**src/rtl/wb_sel_pipe_if.sv**
```systemverilog
// Upstream M/W beat presented to the writeback selector.
interface wb_sel_pipe_if #(
  parameter int unsigned DW   = 32,
  parameter int unsigned NSRC = 8,
  parameter int unsigned SELW = 3,
  parameter int unsigned REGW = 5
);
  logic               in_valid;
  logic               in_ready;
  logic [SELW-1:0]    in_sel;
  logic [NSRC*DW-1:0] src_data;
  logic [REGW-1:0]    in_rt;
  logic [REGW-1:0]    in_rd;
  logic [1:0]         in_dst;
  logic [DW-1:0]      in_pc;
  logic [2:0]         in_ld_mode;
  logic [1:0]         in_addr_lo;

  modport master (
    output in_valid, in_sel, src_data, in_rt, in_rd, in_dst, in_pc, in_ld_mode, in_addr_lo,
    input  in_ready
  );

  modport slave (
    input  in_valid, in_sel, src_data, in_rt, in_rd, in_dst, in_pc, in_ld_mode, in_addr_lo,
    output in_ready
  );
endinterface

```
**src/rtl/wb_sel_pipe.sv**
```systemverilog
// W-stage writeback selector: source mux, load extraction, link address,
// destination resolution, HI/LO hold while mult/div busy, stall counter.
module wb_sel_pipe #(
  parameter int unsigned DW       = 32,
  parameter int unsigned NSRC     = 8,
  parameter int unsigned SELW     = 3,
  parameter int unsigned REGW     = 5,
  parameter int unsigned DM_IDX   = 1,
  parameter int unsigned LINK_IDX = 3,
  parameter int unsigned HI_IDX   = 4,
  parameter int unsigned LO_IDX   = 5,
  parameter int unsigned LINK_OFS = 8,
  parameter int unsigned CW       = 16
) (
  input  logic            clk,
  input  logic            reset,
  wb_sel_pipe_if.slave    bus,
  input  logic            md_busy,
  input  logic            flush,
  input  logic            stall_clr,
  output logic            out_valid,
  output logic            out_we,
  output logic [REGW-1:0] out_wreg,
  output logic [DW-1:0]   out_wdata,
  output logic [CW-1:0]   stall_cnt
);

  logic            md_hold_c;
  logic            accept_c;
  logic [DW-1:0]   src_sel_c;
  logic [DW-1:0]   dm_word_c;
  logic [7:0]      ld_byte_c;
  logic [15:0]     ld_half_c;
  logic [DW-1:0]   ld_data_c;
  logic [DW-1:0]   wdata_c;
  logic [REGW-1:0] wreg_c;
  logic            we_c;

  // Handshake: HI/LO readers wait for the mult/div unit; flush blocks acceptance.
  always_comb begin
    md_hold_c    = bus.in_valid & md_busy &
                   ((bus.in_sel == SELW'(HI_IDX)) | (bus.in_sel == SELW'(LO_IDX)));
    bus.in_ready = ~md_hold_c & ~flush;
    accept_c     = bus.in_valid & bus.in_ready;
  end

  // Plain source mux; selects beyond NSRC fall through to zero.
  always_comb begin
    src_sel_c = '0;
    for (int unsigned k = 0; k < NSRC; k++) begin
      if (bus.in_sel == SELW'(k)) src_sel_c = bus.src_data[k*DW +: DW];
    end
  end

  // Load extraction from the raw DM word; halves ignore addr bit 0.
  always_comb begin
    dm_word_c = bus.src_data[DM_IDX*DW +: DW];
    ld_byte_c = dm_word_c[{bus.in_addr_lo, 3'b000} +: 8];
    ld_half_c = dm_word_c[{bus.in_addr_lo[1], 4'b0000} +: 16];
    case (bus.in_ld_mode)
      3'd1:    ld_data_c = {{(DW-8){ld_byte_c[7]}}, ld_byte_c};
      3'd2:    ld_data_c = {{(DW-8){1'b0}}, ld_byte_c};
      3'd3:    ld_data_c = {{(DW-16){ld_half_c[15]}}, ld_half_c};
      3'd4:    ld_data_c = {{(DW-16){1'b0}}, ld_half_c};
      default: ld_data_c = dm_word_c;
    endcase
  end

  always_comb begin
    if (bus.in_sel == SELW'(LINK_IDX))    wdata_c = bus.in_pc + DW'(LINK_OFS);
    else if (bus.in_sel == SELW'(DM_IDX)) wdata_c = ld_data_c;
    else                                  wdata_c = src_sel_c;
  end

  // Destination resolution; "no write" still reports the rt field.
  always_comb begin
    case (bus.in_dst)
      2'd1:    wreg_c = bus.in_rd;
      2'd2:    wreg_c = REGW'(31);
      default: wreg_c = bus.in_rt;
    endcase
    we_c = (bus.in_dst != 2'd3) && (wreg_c != '0);
  end

  always_ff @(posedge clk or negedge reset) begin
    if (!reset) begin
      out_valid <= 1'b0;
      out_we    <= 1'b0;
      out_wreg  <= '0;
      out_wdata <= '0;
      stall_cnt <= '0;
    end else begin
      out_valid <= accept_c;
      out_we    <= accept_c & we_c;
      if (accept_c) begin
        out_wreg  <= wreg_c;
        out_wdata <= wdata_c;
      end
      // Clear wins over a same-cycle increment; count saturates.
      if (stall_clr) begin
        stall_cnt <= '0;
      end else if (md_hold_c && !flush && (stall_cnt != {CW{1'b1}})) begin
        stall_cnt <= stall_cnt + CW'(1);
      end
    end
  end

endmodule
```
**src/flat_wrapper.sv**
```systemverilog
// flat-port wrapper written by rule: the top's interface ports become plain ports
module wb_sel_pipe_flat 
#(
  parameter int unsigned DW       = 32,
  parameter int unsigned NSRC     = 8,
  parameter int unsigned SELW     = 3,
  parameter int unsigned REGW     = 5,
  parameter int unsigned DM_IDX   = 1,
  parameter int unsigned LINK_IDX = 3,
  parameter int unsigned HI_IDX   = 4,
  parameter int unsigned LO_IDX   = 5,
  parameter int unsigned LINK_OFS = 8,
  parameter int unsigned CW       = 16
)
  (clk, reset, md_busy, flush, stall_clr, out_valid, out_we, out_wreg, out_wdata, stall_cnt, bus_in_valid, bus_in_sel, bus_src_data, bus_in_rt, bus_in_rd, bus_in_dst, bus_in_pc, bus_in_ld_mode, bus_in_addr_lo, bus_in_ready);
  wb_sel_pipe_if #(.DW(DW), .NSRC(NSRC), .SELW(SELW), .REGW(REGW)) bus_i ();
  input  logic clk;
  input  logic reset;
  input  logic md_busy;
  input  logic flush;
  input  logic stall_clr;
  output logic out_valid;
  output logic out_we;
  output logic [REGW-1:0] out_wreg;
  output logic [DW-1:0] out_wdata;
  output logic [CW-1:0] stall_cnt;
  input wire logic [$bits(bus_i.in_valid)-1:0] bus_in_valid;
  input wire logic [$bits(bus_i.in_sel)-1:0] bus_in_sel;
  input wire logic [$bits(bus_i.src_data)-1:0] bus_src_data;
  input wire logic [$bits(bus_i.in_rt)-1:0] bus_in_rt;
  input wire logic [$bits(bus_i.in_rd)-1:0] bus_in_rd;
  input wire logic [$bits(bus_i.in_dst)-1:0] bus_in_dst;
  input wire logic [$bits(bus_i.in_pc)-1:0] bus_in_pc;
  input wire logic [$bits(bus_i.in_ld_mode)-1:0] bus_in_ld_mode;
  input wire logic [$bits(bus_i.in_addr_lo)-1:0] bus_in_addr_lo;
  output wire logic [$bits(bus_i.in_ready)-1:0] bus_in_ready;
  assign bus_i.in_valid = bus_in_valid;
  assign bus_i.in_sel = bus_in_sel;
  assign bus_i.src_data = bus_src_data;
  assign bus_i.in_rt = bus_in_rt;
  assign bus_i.in_rd = bus_in_rd;
  assign bus_i.in_dst = bus_in_dst;
  assign bus_i.in_pc = bus_in_pc;
  assign bus_i.in_ld_mode = bus_in_ld_mode;
  assign bus_i.in_addr_lo = bus_in_addr_lo;
  assign bus_in_ready = bus_i.in_ready;
  wb_sel_pipe #(.DW(DW), .NSRC(NSRC), .SELW(SELW), .REGW(REGW), .DM_IDX(DM_IDX), .LINK_IDX(LINK_IDX), .HI_IDX(HI_IDX), .LO_IDX(LO_IDX), .LINK_OFS(LINK_OFS), .CW(CW)) u_core (.clk(clk), .reset(reset), .bus(bus_i), .md_busy(md_busy), .flush(flush), .stall_clr(stall_clr), .out_valid(out_valid), .out_we(out_we), .out_wreg(out_wreg), .out_wdata(out_wdata), .stall_cnt(stall_cnt));
endmodule
```
**config.mk**
```make
export PLATFORM = asap7
export DESIGN_NAME = wb_sel_pipe_flat
export DESIGN_NICKNAME = d
export VERILOG_FILES = /design/src/rtl/wb_sel_pipe_if.sv /design/src/rtl/wb_sel_pipe.sv /design/src/flat_wrapper.sv
export SDC_FILE = /design/constraint.sdc
export NUM_CORES = 1
export LEC_CHECK = 0
export BUFFER_PORTS_ARGS = -buffer_cell BUFx2_ASAP7_75t_R
export CAP_MARGIN = 20
export CORE_UTILIZATION = 43
export CORNER = TC
export DETAILED_ROUTE_END_ITERATION = 10
export PLACE_DENSITY = 0.79
export SETUP_SLACK_MARGIN = 40.0
export SYNTH_ARGS = -nofsm -noshare
export SYNTH_HDL_FRONTEND = slang
export SYNTH_SLANG_ARGS = --single-unit
```
**constraint.sdc**
```tcl
# times in ps, capacitances in fF
create_clock -name clk -period 275 [get_ports clk]
set_clock_uncertainty 5 [all_clocks]
set_input_delay 55 -clock clk [delete_from_list [all_inputs] [get_ports clk]]
set_output_delay 55 -clock clk [all_outputs]
set_load 2 [all_outputs]
```
==> metrics.md, run 1 <==
| Metric | Value |
|---|---|
| FP Rows | 52 |
| Clock-pin slew on the worst setup and hold paths | 33 ps |
| Max cap viols | 0 |
| WP data arrival | roughly 340 ps |
| Crit path launch type | flip-flop |
| Fin worst setup slack | -12.4 ps |
| Synth top cells by count | 88 x AND2x2, 74 x AO21x1, 71 x INVx1, 55 x DFFASRHQNx1 |
| Register bit count reported by yosys | 55 |
| Max-slew headroom | 66.1% |
| Setup_tns | -82.2 ps |
| Setup CP Type | reg2reg |
| Post-synth top flop | DFFASRHQNx1 |
| Fin crit share | 105% |
| Layout Nets | ~1500 |
| Critical path required time | 332 ps |
| Initial drt markers | between 300 and 400 |
| Fraction of layout instances using a drive strength above 1 | a little over 60% |
| Initial Utilization | between 40% and 50% |
| Reg2Reg Setup Slack | -12 ps |
| Top Ports | 370 |
| Netlist cell types | 40 |
| DP Cell Count | around 1300 |
| Grt ovf | 0 |
| Via count | roughly 10000 |
| Status | finished, violations left |
| First-pass GRT wire length | around 5.0 mm |
| FFs w/ async S/R, synth | between 90% and 100% |
| Crit. Startpoint | u_core.stall_cnt[8] |
| Sequential area share after synthesis | about a quarter |
| Hold crit path type | in2async |
| RSZ-0062 raised after global routing | yes |
| Ys Warns | 1 |
| Pwr Total | between 0.7 and 0.8 mW |
| PD cells | 5920 mW/mm^2 |
| Largest net degree at the start of global routing | 25 |
| GRT Overall Usage | 15.0% |
| Worst setup EP type | flip-flop |
| Worst skew pair latency | between 60 and 70 ps |
| Die area | roughly 270 sq um |
| Peak VDD IR | 2.87 mV |
| Leakage | between 100 and 150 nW |
| Final hold vios | 0 |
| Drt pass-1 iters | 4 |
| Clk buf depth | 2 |
| Post-DR wirelength/cell | about 2.6 um |
| Synth area leaders | DFFASRHQNx1 24%, AND2x2 8.8%, AO21x1 7.4%, AO221x1 7.3%, AO32x1 4.3% |
| Mean Syn Cell Area | roughly 0.12 sq um |
| Yosys top cell by area | DFFASRHQNx1 |
| Worst R2R Path Depth | 7 |
| Final Max Slew Viols | 0 |
| I/O Buffers | between 300 and 400 |
| N_diodes | 0 |
| WL final | 3.44 mm |
| Vias per cell | 7.61 |
| Vias in the first global route | 9601 |
| Worst reg2reg startpoint | u_core.stall_cnt[8] |
| Critical R2R Capture | u_core.stall_cnt[3] |
| Drt drc | 0 |
| Core ar. | 199 sq um |
| Setup WS pre-CTS | -35.7 ps |
| Most numerous cell in the Yosys netlist | AND2x2 |
| CP max FO | 10 |
| Finished Core Util | approximately two thirds |
| Root buffer cell | BUFx4 |
| CTS tree | built |
| Total CTS buffers | 5 |
| Clk sinks | 55 |
| Routability Congestion | 0.622 |
| Worst Max-Slew Pin Slew | 108 ps |
| Area share of the largest cell type after synthesis | a little under a quarter |
| Area Overhead vs Synth | 54.0% |
| Final Non-Filler Cells | between 1000 and 1500 |
| Die Y | about 16 um |
| Post-synthesis cell count | 722 |
| Chip width | between 15 and 20 um |
| Netlist Area Pre-Place | 87.7 sq um |
| DP HPWL | approximately 2.8 mm |
| Clock period minus worst slack | 287 ps |
| Setup violations, final | 13 |
| ANT nets after route | 0 |
| F_max | approximately 3.5 GHz |
| H-tree depth | 2 |
| Failing checks | negative setup slack |
[final cells by class]
| type | count | area [sq um] |
|---|---|---|
| multi-input combinational | 542 | 62.0 |
| inverter | 73 | 3.81 |
| timing repair buffer | 499 | 42.2 |
| tie | 55 | 2.41 |
| sequential | 55 | 20.8 |
| tap | 104 | 3.03 |
| clock buffer | 6 | 0.583 |
| clock inverter | 2 | 0.204 |
| fill | 1029 | 64.3 |
[worst max-delay path by stage]
stage | end | slack, ps | cells past startpoint
after CTS | u_core.stall_cnt[3] | -10 | 7
after global routing | u_core.stall_cnt[3] | -21 | 7
after detailed placement | u_core.out_wdata[30] | -36 | 8
after global placement | u_core.out_wdata[30] | -35 | 8
final | u_core.stall_cnt[3] | -12 | 7
after floorplan | u_core.stall_cnt[1] | -27 | 6
[per-stage QoR]
| step | cell area [sq um] | hold WS (ps) |
|---|---|---|
| 5_1_grt | 135 | 5.39 |
| 6_report | 135 | 5.68 |
| 3_3_place_gp | 129 | 52.7 |
| 3_5_place_dp | 129 | 52.3 |
| 4_1_cts | 133 | 7.90 |
| 2_1_floorplan | 95.4 | 28.8 |
[layer usage]
layer	routed length, um	GRT usage [%]	vias to the layer above
M1	-	-	3683
M2	1010	30.8	5200
M3	1610	29.8	1075
M4	595	7.07	204
M5	223	6.04	2
M6	0	0	0
M7	0	0	-
[sequential cells by signal, summed over array words and instances (netlist names)]
register and cells:
u_core.out_valid 1, u_core.out_wdata 32, u_core.out_we 1, u_core.out_wreg 5
u_core.stall_cnt 16
[cells in the final DEF (no fill, tap or decap), types with 16 or more instances in the layout]
| cell type | count |
|---|---|
| BUFx2 | 312 |
| BUFx3 | 143 |
| AND2x2 | 85 |
| AO21x1 | 74 |
| DFFASRHQNx1 | 55 |
| TIEHIx1 | 55 |
| INVx1 | 51 |
| AO221x1 | 44 |
| BUFx6f | 40 |
| AND3x1 | 33 |
| AO32x1 | 32 |
| NAND2x1 | 31 |
| OR4x1 | 26 |
| OR3x1 | 24 |
| AO22x1 | 22 |
| OA21x2 | 21 |
| OA211x2 | 16 |
[cell families (layout without fill, tap and decap cells)]
logic type | count (synthesis) | in the layout | share of synthesized area [%]
AO/OA/AOI/OAI | 255 | 255 | 35.2
XOR/XNOR | 30 | 30 | 5.60
buffers and inverters | 124 | 580 | 8.16
flip-flops | 55 | 55 | 23.8
other | 1 | 55 | 0.0499
AND/OR/NAND/NOR | 257 | 257 | 27.2
[where the power goes]
group | internal [mW] | switching [mW]
Sequential | 0.221 | 0.0127
Clock | 0.0414 | 0.0855
Combinational | 0.239 | 0.200
Total | 0.501 | 0.298
[worst max-delay path: stages, from the launching register on]
cell and delay [ps]:
DFFASRHQNx1 70, OR4x1 47, OR4x1 47, OAI21x1 23
BUFx6f 26, OR4x1 23, NAND2x1 10, OA211x2 35
[what timing repair did]
item,in CTS,in global routing
setup buffers,14,12
hold buffers,1,0
pin swaps,14,14
setup endpoints to repair,44,48
endpoints found under the hold margin,17,0
gates resized for setup,56,30
cloned,2,0
No activity file was read; power rests on OpenSTA's default activity.
==> run 2: changes to the inputs <==
--- a/config.mk
+++ b/config.mk
@@ -5,12 +5,12 @@
 export SDC_FILE = /design/constraint.sdc
 export NUM_CORES = 1
 export LEC_CHECK = 0
-export BUFFER_PORTS_ARGS = -buffer_cell BUFx2_ASAP7_75t_R
-export CAP_MARGIN = 20
-export CORE_UTILIZATION = 43
+export CAP_MARGIN = 40
+export CORE_UTILIZATION = 50
 export CORNER = TC
 export DETAILED_ROUTE_END_ITERATION = 10
-export PLACE_DENSITY = 0.79
+export DONT_BUFFER_PORTS = 1
+export PLACE_DENSITY = 0.7
 export SETUP_SLACK_MARGIN = 40.0
 export SYNTH_ARGS = -nofsm -noshare
 export SYNTH_HDL_FRONTEND = slang
==> run 2 against run 1 <==
Compared with the run above:
- the run still ends with negative setup slack unresolved
- sequential cell count is the same
- global-route usage grew 0.11 points
- worst setup slack lost 0.085 ps
- non-clock buffer count shrank 436
- clock-buffer cell count shrank 1
- critical endpoint unchanged
==> metrics.md, run 2 (same netlist as run 1, synthesis figures left out) <==
| Metric | Value |
|---|---|
| Max-slew headroom | 23.6% |
| RSZ-0062 raised after global routing | yes |
| DP Cell Count | ~870 |
| Worst skew pair latency | between 60 and 70 ps |
| Hold_sp | bus_src_data[54] |
| Status | finished, violations left |
| Gate power share | a little over two fifths |
| Worst setup EP type | flip-flop |
| Drt drc | 0 |
| Most frequent cells in the layout | 85 x AND2x2, 74 x AO21x1, 58 x INVx1 |
| Failing checks | negative setup slack |
| Final Max Slew Viols | 0 |
| Pwr Total | ~0.63 mW |
| Critical path required time | approximately 330 ps |
| Setup_tns | -101 ps |
| Fin worst setup slack | -12.5 ps |
| Largest net degree at the start of global routing | between 50 and 60 |
| Sw frac | between 30% and 40% |
| Area of the multi-input gates | slightly above 60 sq um |
| Most common cell on crit path | OR4x1 |
| Initial Utilization | between 50% and 60% |
| Area Overhead vs Synth | 12.0% |
| Worst reg2reg startpoint | u_core.stall_cnt[0] |
| Max stage delay cell, worst path | DFFASRHQNx1 |
| Clock period minus worst slack | approximately 290 ps |
| Most common cell after layout, fill and taps aside | AND2x2 |
| Die area | about 230 sq um |
| CP max FO | 7 |
| Worst path max stage delay | around 70 ps |
| Reg2Reg Setup Slack | -12 ps |
| Setup CP Type | reg2reg |
| H-tree depth | 2 |
| Sequential Power Share | around 37% |
| N_diodes | 0 |
| WL final | approximately 3.0 mm |
| Hold WS | between 5 and 6 ps |
| Critical R2R Capture | u_core.stall_cnt[3] |
| Max cap viols | 0 |
| P_int | 0.389 mW |
| Peak VDD IR | approximately 2.5 mV |
| Hold path depth | 3 |
| Final hold vios | 0 |
| CP Cell Sequence | OR4x1 > OR4x1 > OAI21x1 > BUFx6f > OR4x1 > NAND2x1 > OA211x2 |
| Top Registers | u_core.out_wdata: 32 flops, u_core.stall_cnt: 16 flops, u_core.out_wreg: 5 flops |
| Top Ports | 370 |
| Max reg flops | 32 |
| First-pass GRT wire length | about 4.3 mm |
| WP data arrival | 341 ps |
| Placed Instance Area | between 90 and 100 sq um |
| Setup WS pre-CTS | -20.8 ps |
| Initial drt markers | 324 |
| Share of total power in the clock network | around a fifth |
| DP HPWL | around 2.5 mm |
| Clock-pin slew on the worst setup and hold paths | between 30 and 40 ps |
| Routability Congestion | 0.659 |
| Crit path launch type | flip-flop |
| Leakage | ~76 nW |
| Register area | 20.8 sq um |
| Fraction of layout instances using a drive strength above 1 | 37.1% |
| Largest Register | u_core.out_wdata |
| Worst R2R Path Depth | 7 |
| CTS tree | built |
| Worst Max-Slew Pin Slew | 245 ps |
| I/O Buffers | 0 |
| Vias in the first global route | 7420 |
| F_max | about 3.5 GHz |
| Vias per cell | about 9.3 |
| Fillers | roughly 970 |
| Drt pass-1 iters | 4 |
| Final Non-Filler Cells | between 800 and 900 |
| Design area | between 90 and 100 sq um |
| Root buffer cell | BUFx4 |
| Finished Core Util | 57.5% |
| GRT Overall Usage | 15.2% |
| Core ar. | between 150 and 200 sq um |
| Setup violations, final | 13 |
| Chip width | 15.2 um |
| PD cells | ~6400 mW/mm^2 |
| Hold Path Sink | u_core.out_wdata[6] |
| Psw | about 0.24 mW |
| Grt ovf | 0 |
| Clk sinks | 55 |
| Layout Nets | about 1100 |
| Via count | slightly above 8000 |
| Hold crit path type | in2reg |
| FP Rows | 48 |
| ANT nets after route | 0 |
| Total CTS buffers | 5 |
| Post-DR wirelength/cell | roughly 3.4 um |
| Die Y | approximately 15 um |
| Fin crit share | 105% |
| Clk buf depth | 2 |
==> run 2: changes by cell type in the layout (fill, tap and decap cells not counted), moves of 3 or more <==
cell,before,now
INVx2,14,7
INVx1,51,58
BUFx12f,4,0
AND3x4,7,4
BUFx6f,40,10
BUFx3,143,51
BUFx2,312,2
AND3x1,33,37
==> run 2: layout make-up <==
class	count	area share [%]
tie	55	2.45
multi-input combinational	542	62.7
clock inverter	3	0.341
clock buffer	5	0.520
inverter	73	3.79
sequential	55	21.2
timing repair buffer	63	6.17
tap	96	2.85
==> run 2: worst max-delay path by stage <==
stage | startpoint | endpoint | cells after the start
2_1_floorplan | u_core.stall_cnt[0] | u_core.stall_cnt[1] | 6
3_3_place_gp | bus_in_pc[3] | u_core.out_wdata[30] | 7
3_5_place_dp | bus_in_pc[3] | u_core.out_wdata[30] | 7
4_1_cts | u_core.stall_cnt[3] | u_core.stall_cnt[10] | 6
5_1_grt | u_core.stall_cnt[1] | u_core.stall_cnt[8] | 6
6_report | u_core.stall_cnt[0] | u_core.stall_cnt[3] | 7
==> run 2: worst max-delay path: cells and delay by family (launching register included) <==
family | cells | cell delay, ps
and+or+nand+nor | 4 | 126
DFF | 1 | 68
buffers and inverters | 1 | 25
AOI/OAI and AO/OA | 2 | 58
==> run 2: layer usage <==
| layer | vias up | track usage, % | routed length [um] |
|---|---|---|---|
| M1 | 2812 | - | - |
| M4 | 255 | 9.02 | 582 |
| M2 | 4210 | 30.4 | 870 |
| M7 | - | 0 | 0 |
| M3 | 1020 | 27.9 | 1310 |
| M6 | 0 | 0 | 0 |
| M5 | 0 | 7.81 | 283 |
==> run 2: repair_timing <==
item,CTS,global route
pin swaps,11,6
endpoints found under the hold margin,55,1
hold buffers,1,1
resized for setup,2,11
endpoints found under the setup margin,17,30
cloned,1,0
setup buffers,5,11
==> run 2: power groups by stage <==
stage               combinational (mW)  clock [mW]  sequential (mW)
floorplan                        0.251           0            0.239
global placement                 0.257           0            0.240
detailed placement               0.259           0            0.240
CTS                              0.265       0.129            0.235
global route                     0.277       0.136            0.236
finish                           0.266       0.129            0.234
==> run 3: changes to the inputs <==
--- a/config.mk
+++ b/config.mk
@@ -11,6 +11,7 @@
 export DETAILED_ROUTE_END_ITERATION = 10
 export DONT_BUFFER_PORTS = 1
 export PLACE_DENSITY = 0.7
+export REMOVE_ABC_BUFFERS = 1
 export SETUP_SLACK_MARGIN = 40.0
 export SYNTH_ARGS = -nofsm -noshare
 export SYNTH_HDL_FRONTEND = slang
==> run 3 against run 2 <==
Compared with the run above:
- the flow still finishes with violations (negative setup slack)
- die area is the same
- non-clock buffer count grew 30
- core utilization grew 1.4 points
- sequential share of layout area shrank 0.51 points
- global-route usage grew 0.37 points
- maximum frequency grew 1.4%
- largest cell class unchanged
- critical path depth shrank 1
- worst setup slack gained 4.0 ps
- clock-buffer cell count grew 1
- final area grew 2.5%
==> metrics.md, run 3 (same netlist as run 1, synthesis figures left out) <==
| Metric | Value |
|---|---|
| Leakage | around 81 nW |
| Peak VDD IR | roughly 2.7 mV |
| Drt pass-1 iters | 4 |
| N_diodes | 0 |
| Design area | slightly above 100 sq um |
| Hold WS | between 5 and 6 ps |
| Core ar. | approximately 170 sq um |
| Setup WS pre-CTS | -33.2 ps |
| RSZ-0062 raised after global routing | yes |
| Fin crit share | 103% |
| WP data arrival | around 330 ps |
| Root buffer cell | BUFx4 |
| Hold crit path type | in2reg |
| Worst Max-Slew Pin Slew | between 100 and 150 ps |
| Die Y | between 15 and 20 um |
| Clk buf depth | 2 |
| Max cap viols | 0 |
| Die area | ~230 sq um |
| F_max | between 3 and 4 GHz |
| Setup CP Type | reg2reg |
| Drt drc | 0 |
| Grt ovf | 0 |
| Max reg flops | 32 |
| Final Max Slew Viols | 0 |
| Fin worst setup slack | -8.43 ps |
| Reg2Reg Setup Slack | -8 ps |
| Routability Congestion | 0.630 |
| Top Registers | u_core.out_wdata: 32 flops, u_core.stall_cnt: 16 flops, u_core.out_wreg: 5 flops |
| Crit path launch type | flip-flop |
| Setup_tns | -51.3 ps |
| H-tree depth | 2 |
| Clock-pin slew on the worst setup and hold paths | roughly 33 ps |
| I/O Buffers | 0 |
| CTS tree | built |
| Crit. Startpoint | u_core.stall_cnt[8] |
| Worst setup path end | u_core.stall_cnt[5] |
| Critical path required time | between 300 and 400 ps |
| Worst setup EP type | flip-flop |
| Vias per cell | 9.23 |
| Most common cell after layout, fill and taps aside | AND2x2 |
| Initial drt markers | roughly 270 |
| Largest Register | u_core.out_wdata |
| First-pass GRT wire length | 4.40 mm |
| GRT Overall Usage | 15.5% |
| CP max FO | 6 |
| Max-slew headroom | 63.9% |
| PD cells | 6450 mW/mm^2 |
| Largest net degree at the start of global routing | 56 |
| Vias in the first global route | roughly 7700 |
| Failing checks | negative setup slack |
| Worst R2R Path Depth | 6 |
| DP HPWL | about 2.5 mm |
| Critical R2R Capture | u_core.stall_cnt[5] |
| Clk sinks | 55 |
| FP Rows | 48 |
| Fraction of layout instances using a drive strength above 1 | a little under two fifths |
| Most frequent cells in the layout | 88 x AND2x2, 74 x AO21x1, 67 x BUFx3 |
| Placed Instance Area | roughly 96 sq um |
| Via count | 8506 |
| Worst reg2reg startpoint | u_core.stall_cnt[8] |
| Chip width | 15.2 um |
| Clock period minus worst slack | about 280 ps |
| Initial Utilization | 51.3% |
| Final hold vios | 0 |
| Setup violations, final | 12 |
| Post-DR wirelength/cell | approximately 3.4 um |
| Top Ports | 370 |
| WL final | approximately 3.1 mm |
| Area Overhead vs Synth | 14.8% |
| Total CTS buffers | 5 |
| Status | finished, violations left |
| ANT nets after route | 0 |
| Worst skew pair latency | 63 ps |
| Layout Nets | 1139 |
-- run 3: stage by stage --
step,total power [mW],util [%],std cells
floorplan,0.452,-,725
detailed placement,0.504,56.0,886
finish,0.649,58.9,922
CTS,0.645,57.7,908
global route,0.670,58.9,922
global placement,0.502,56.0,886
-- run 3: power by group --
group          switching, mW  total [mW]  internal, mW
Combinational          0.141       0.276         0.135
Sequential            0.0127       0.234         0.221
Clock                 0.0858       0.140        0.0538
Total                  0.240       0.649         0.410
-- run 3: routing by layer --
layer | share of wire [%] | wire length (um) | track usage (%) | up-vias
M1 | - | - | - | 2870
M2 | 29 | 899 | 30.9 | 4398
M3 | 43 | 1350 | 29.1 | 954
M4 | 19 | 595 | 9.89 | 272
M5 | 8.9 | 280 | 6.68 | 4
M6 | 0.22 | 7 | 0.388 | 8
M7 | 0 | 0 | 0 | -
-- run 3: worst min path at each step --
| stage | endpoint | startpoint | cells after the start | slack [ps] |
|---|---|---|---|---|
| final | u_core.out_wdata[1] | bus_src_data[49] | 3 | 5 |
| after global routing | u_core.out_wdata[0] | bus_src_data[48] | 3 | 3 |
| after floorplan | u_core.out_valid | reset | 0 | 29 |
| after CTS | u_core.out_wdata[26] | bus_in_pc[26] | 2 | 0.5 |
| after detailed placement | u_core.stall_cnt[9] | reset | 0 | 30 |
| after global placement | u_core.stall_cnt[9] | reset | 0 | 30 |
-- run 3: area by class of cell --
type	count	area, sq um
multi-input cells	542	60.4
fillers	895	70.1
clock buffers	6	0.714
clock inverters	2	0.437
tie cells	55	2.41
well taps	96	2.80
inverters	73	3.37
flip-flops and latches	55	20.8
repair buffers	93	9.71
-- run 3: critical path, stage by stage (launching register included) --
cell,delay (ps)
DFFASRHQNx1,68
OR4x1,48
OR4x1,45
OAI21x1,24
BUFx3,29
OR2x2,24
AND3x1,25
-- run 3: timing repair --
action,in CTS,in global routing
gates resized for setup,9,15
hold buffers,1,3
endpoints found under the setup margin,21,38
setup buffers,11,9
cloned,2,0
hold endpoints to repair,55,4
pin swaps,27,27
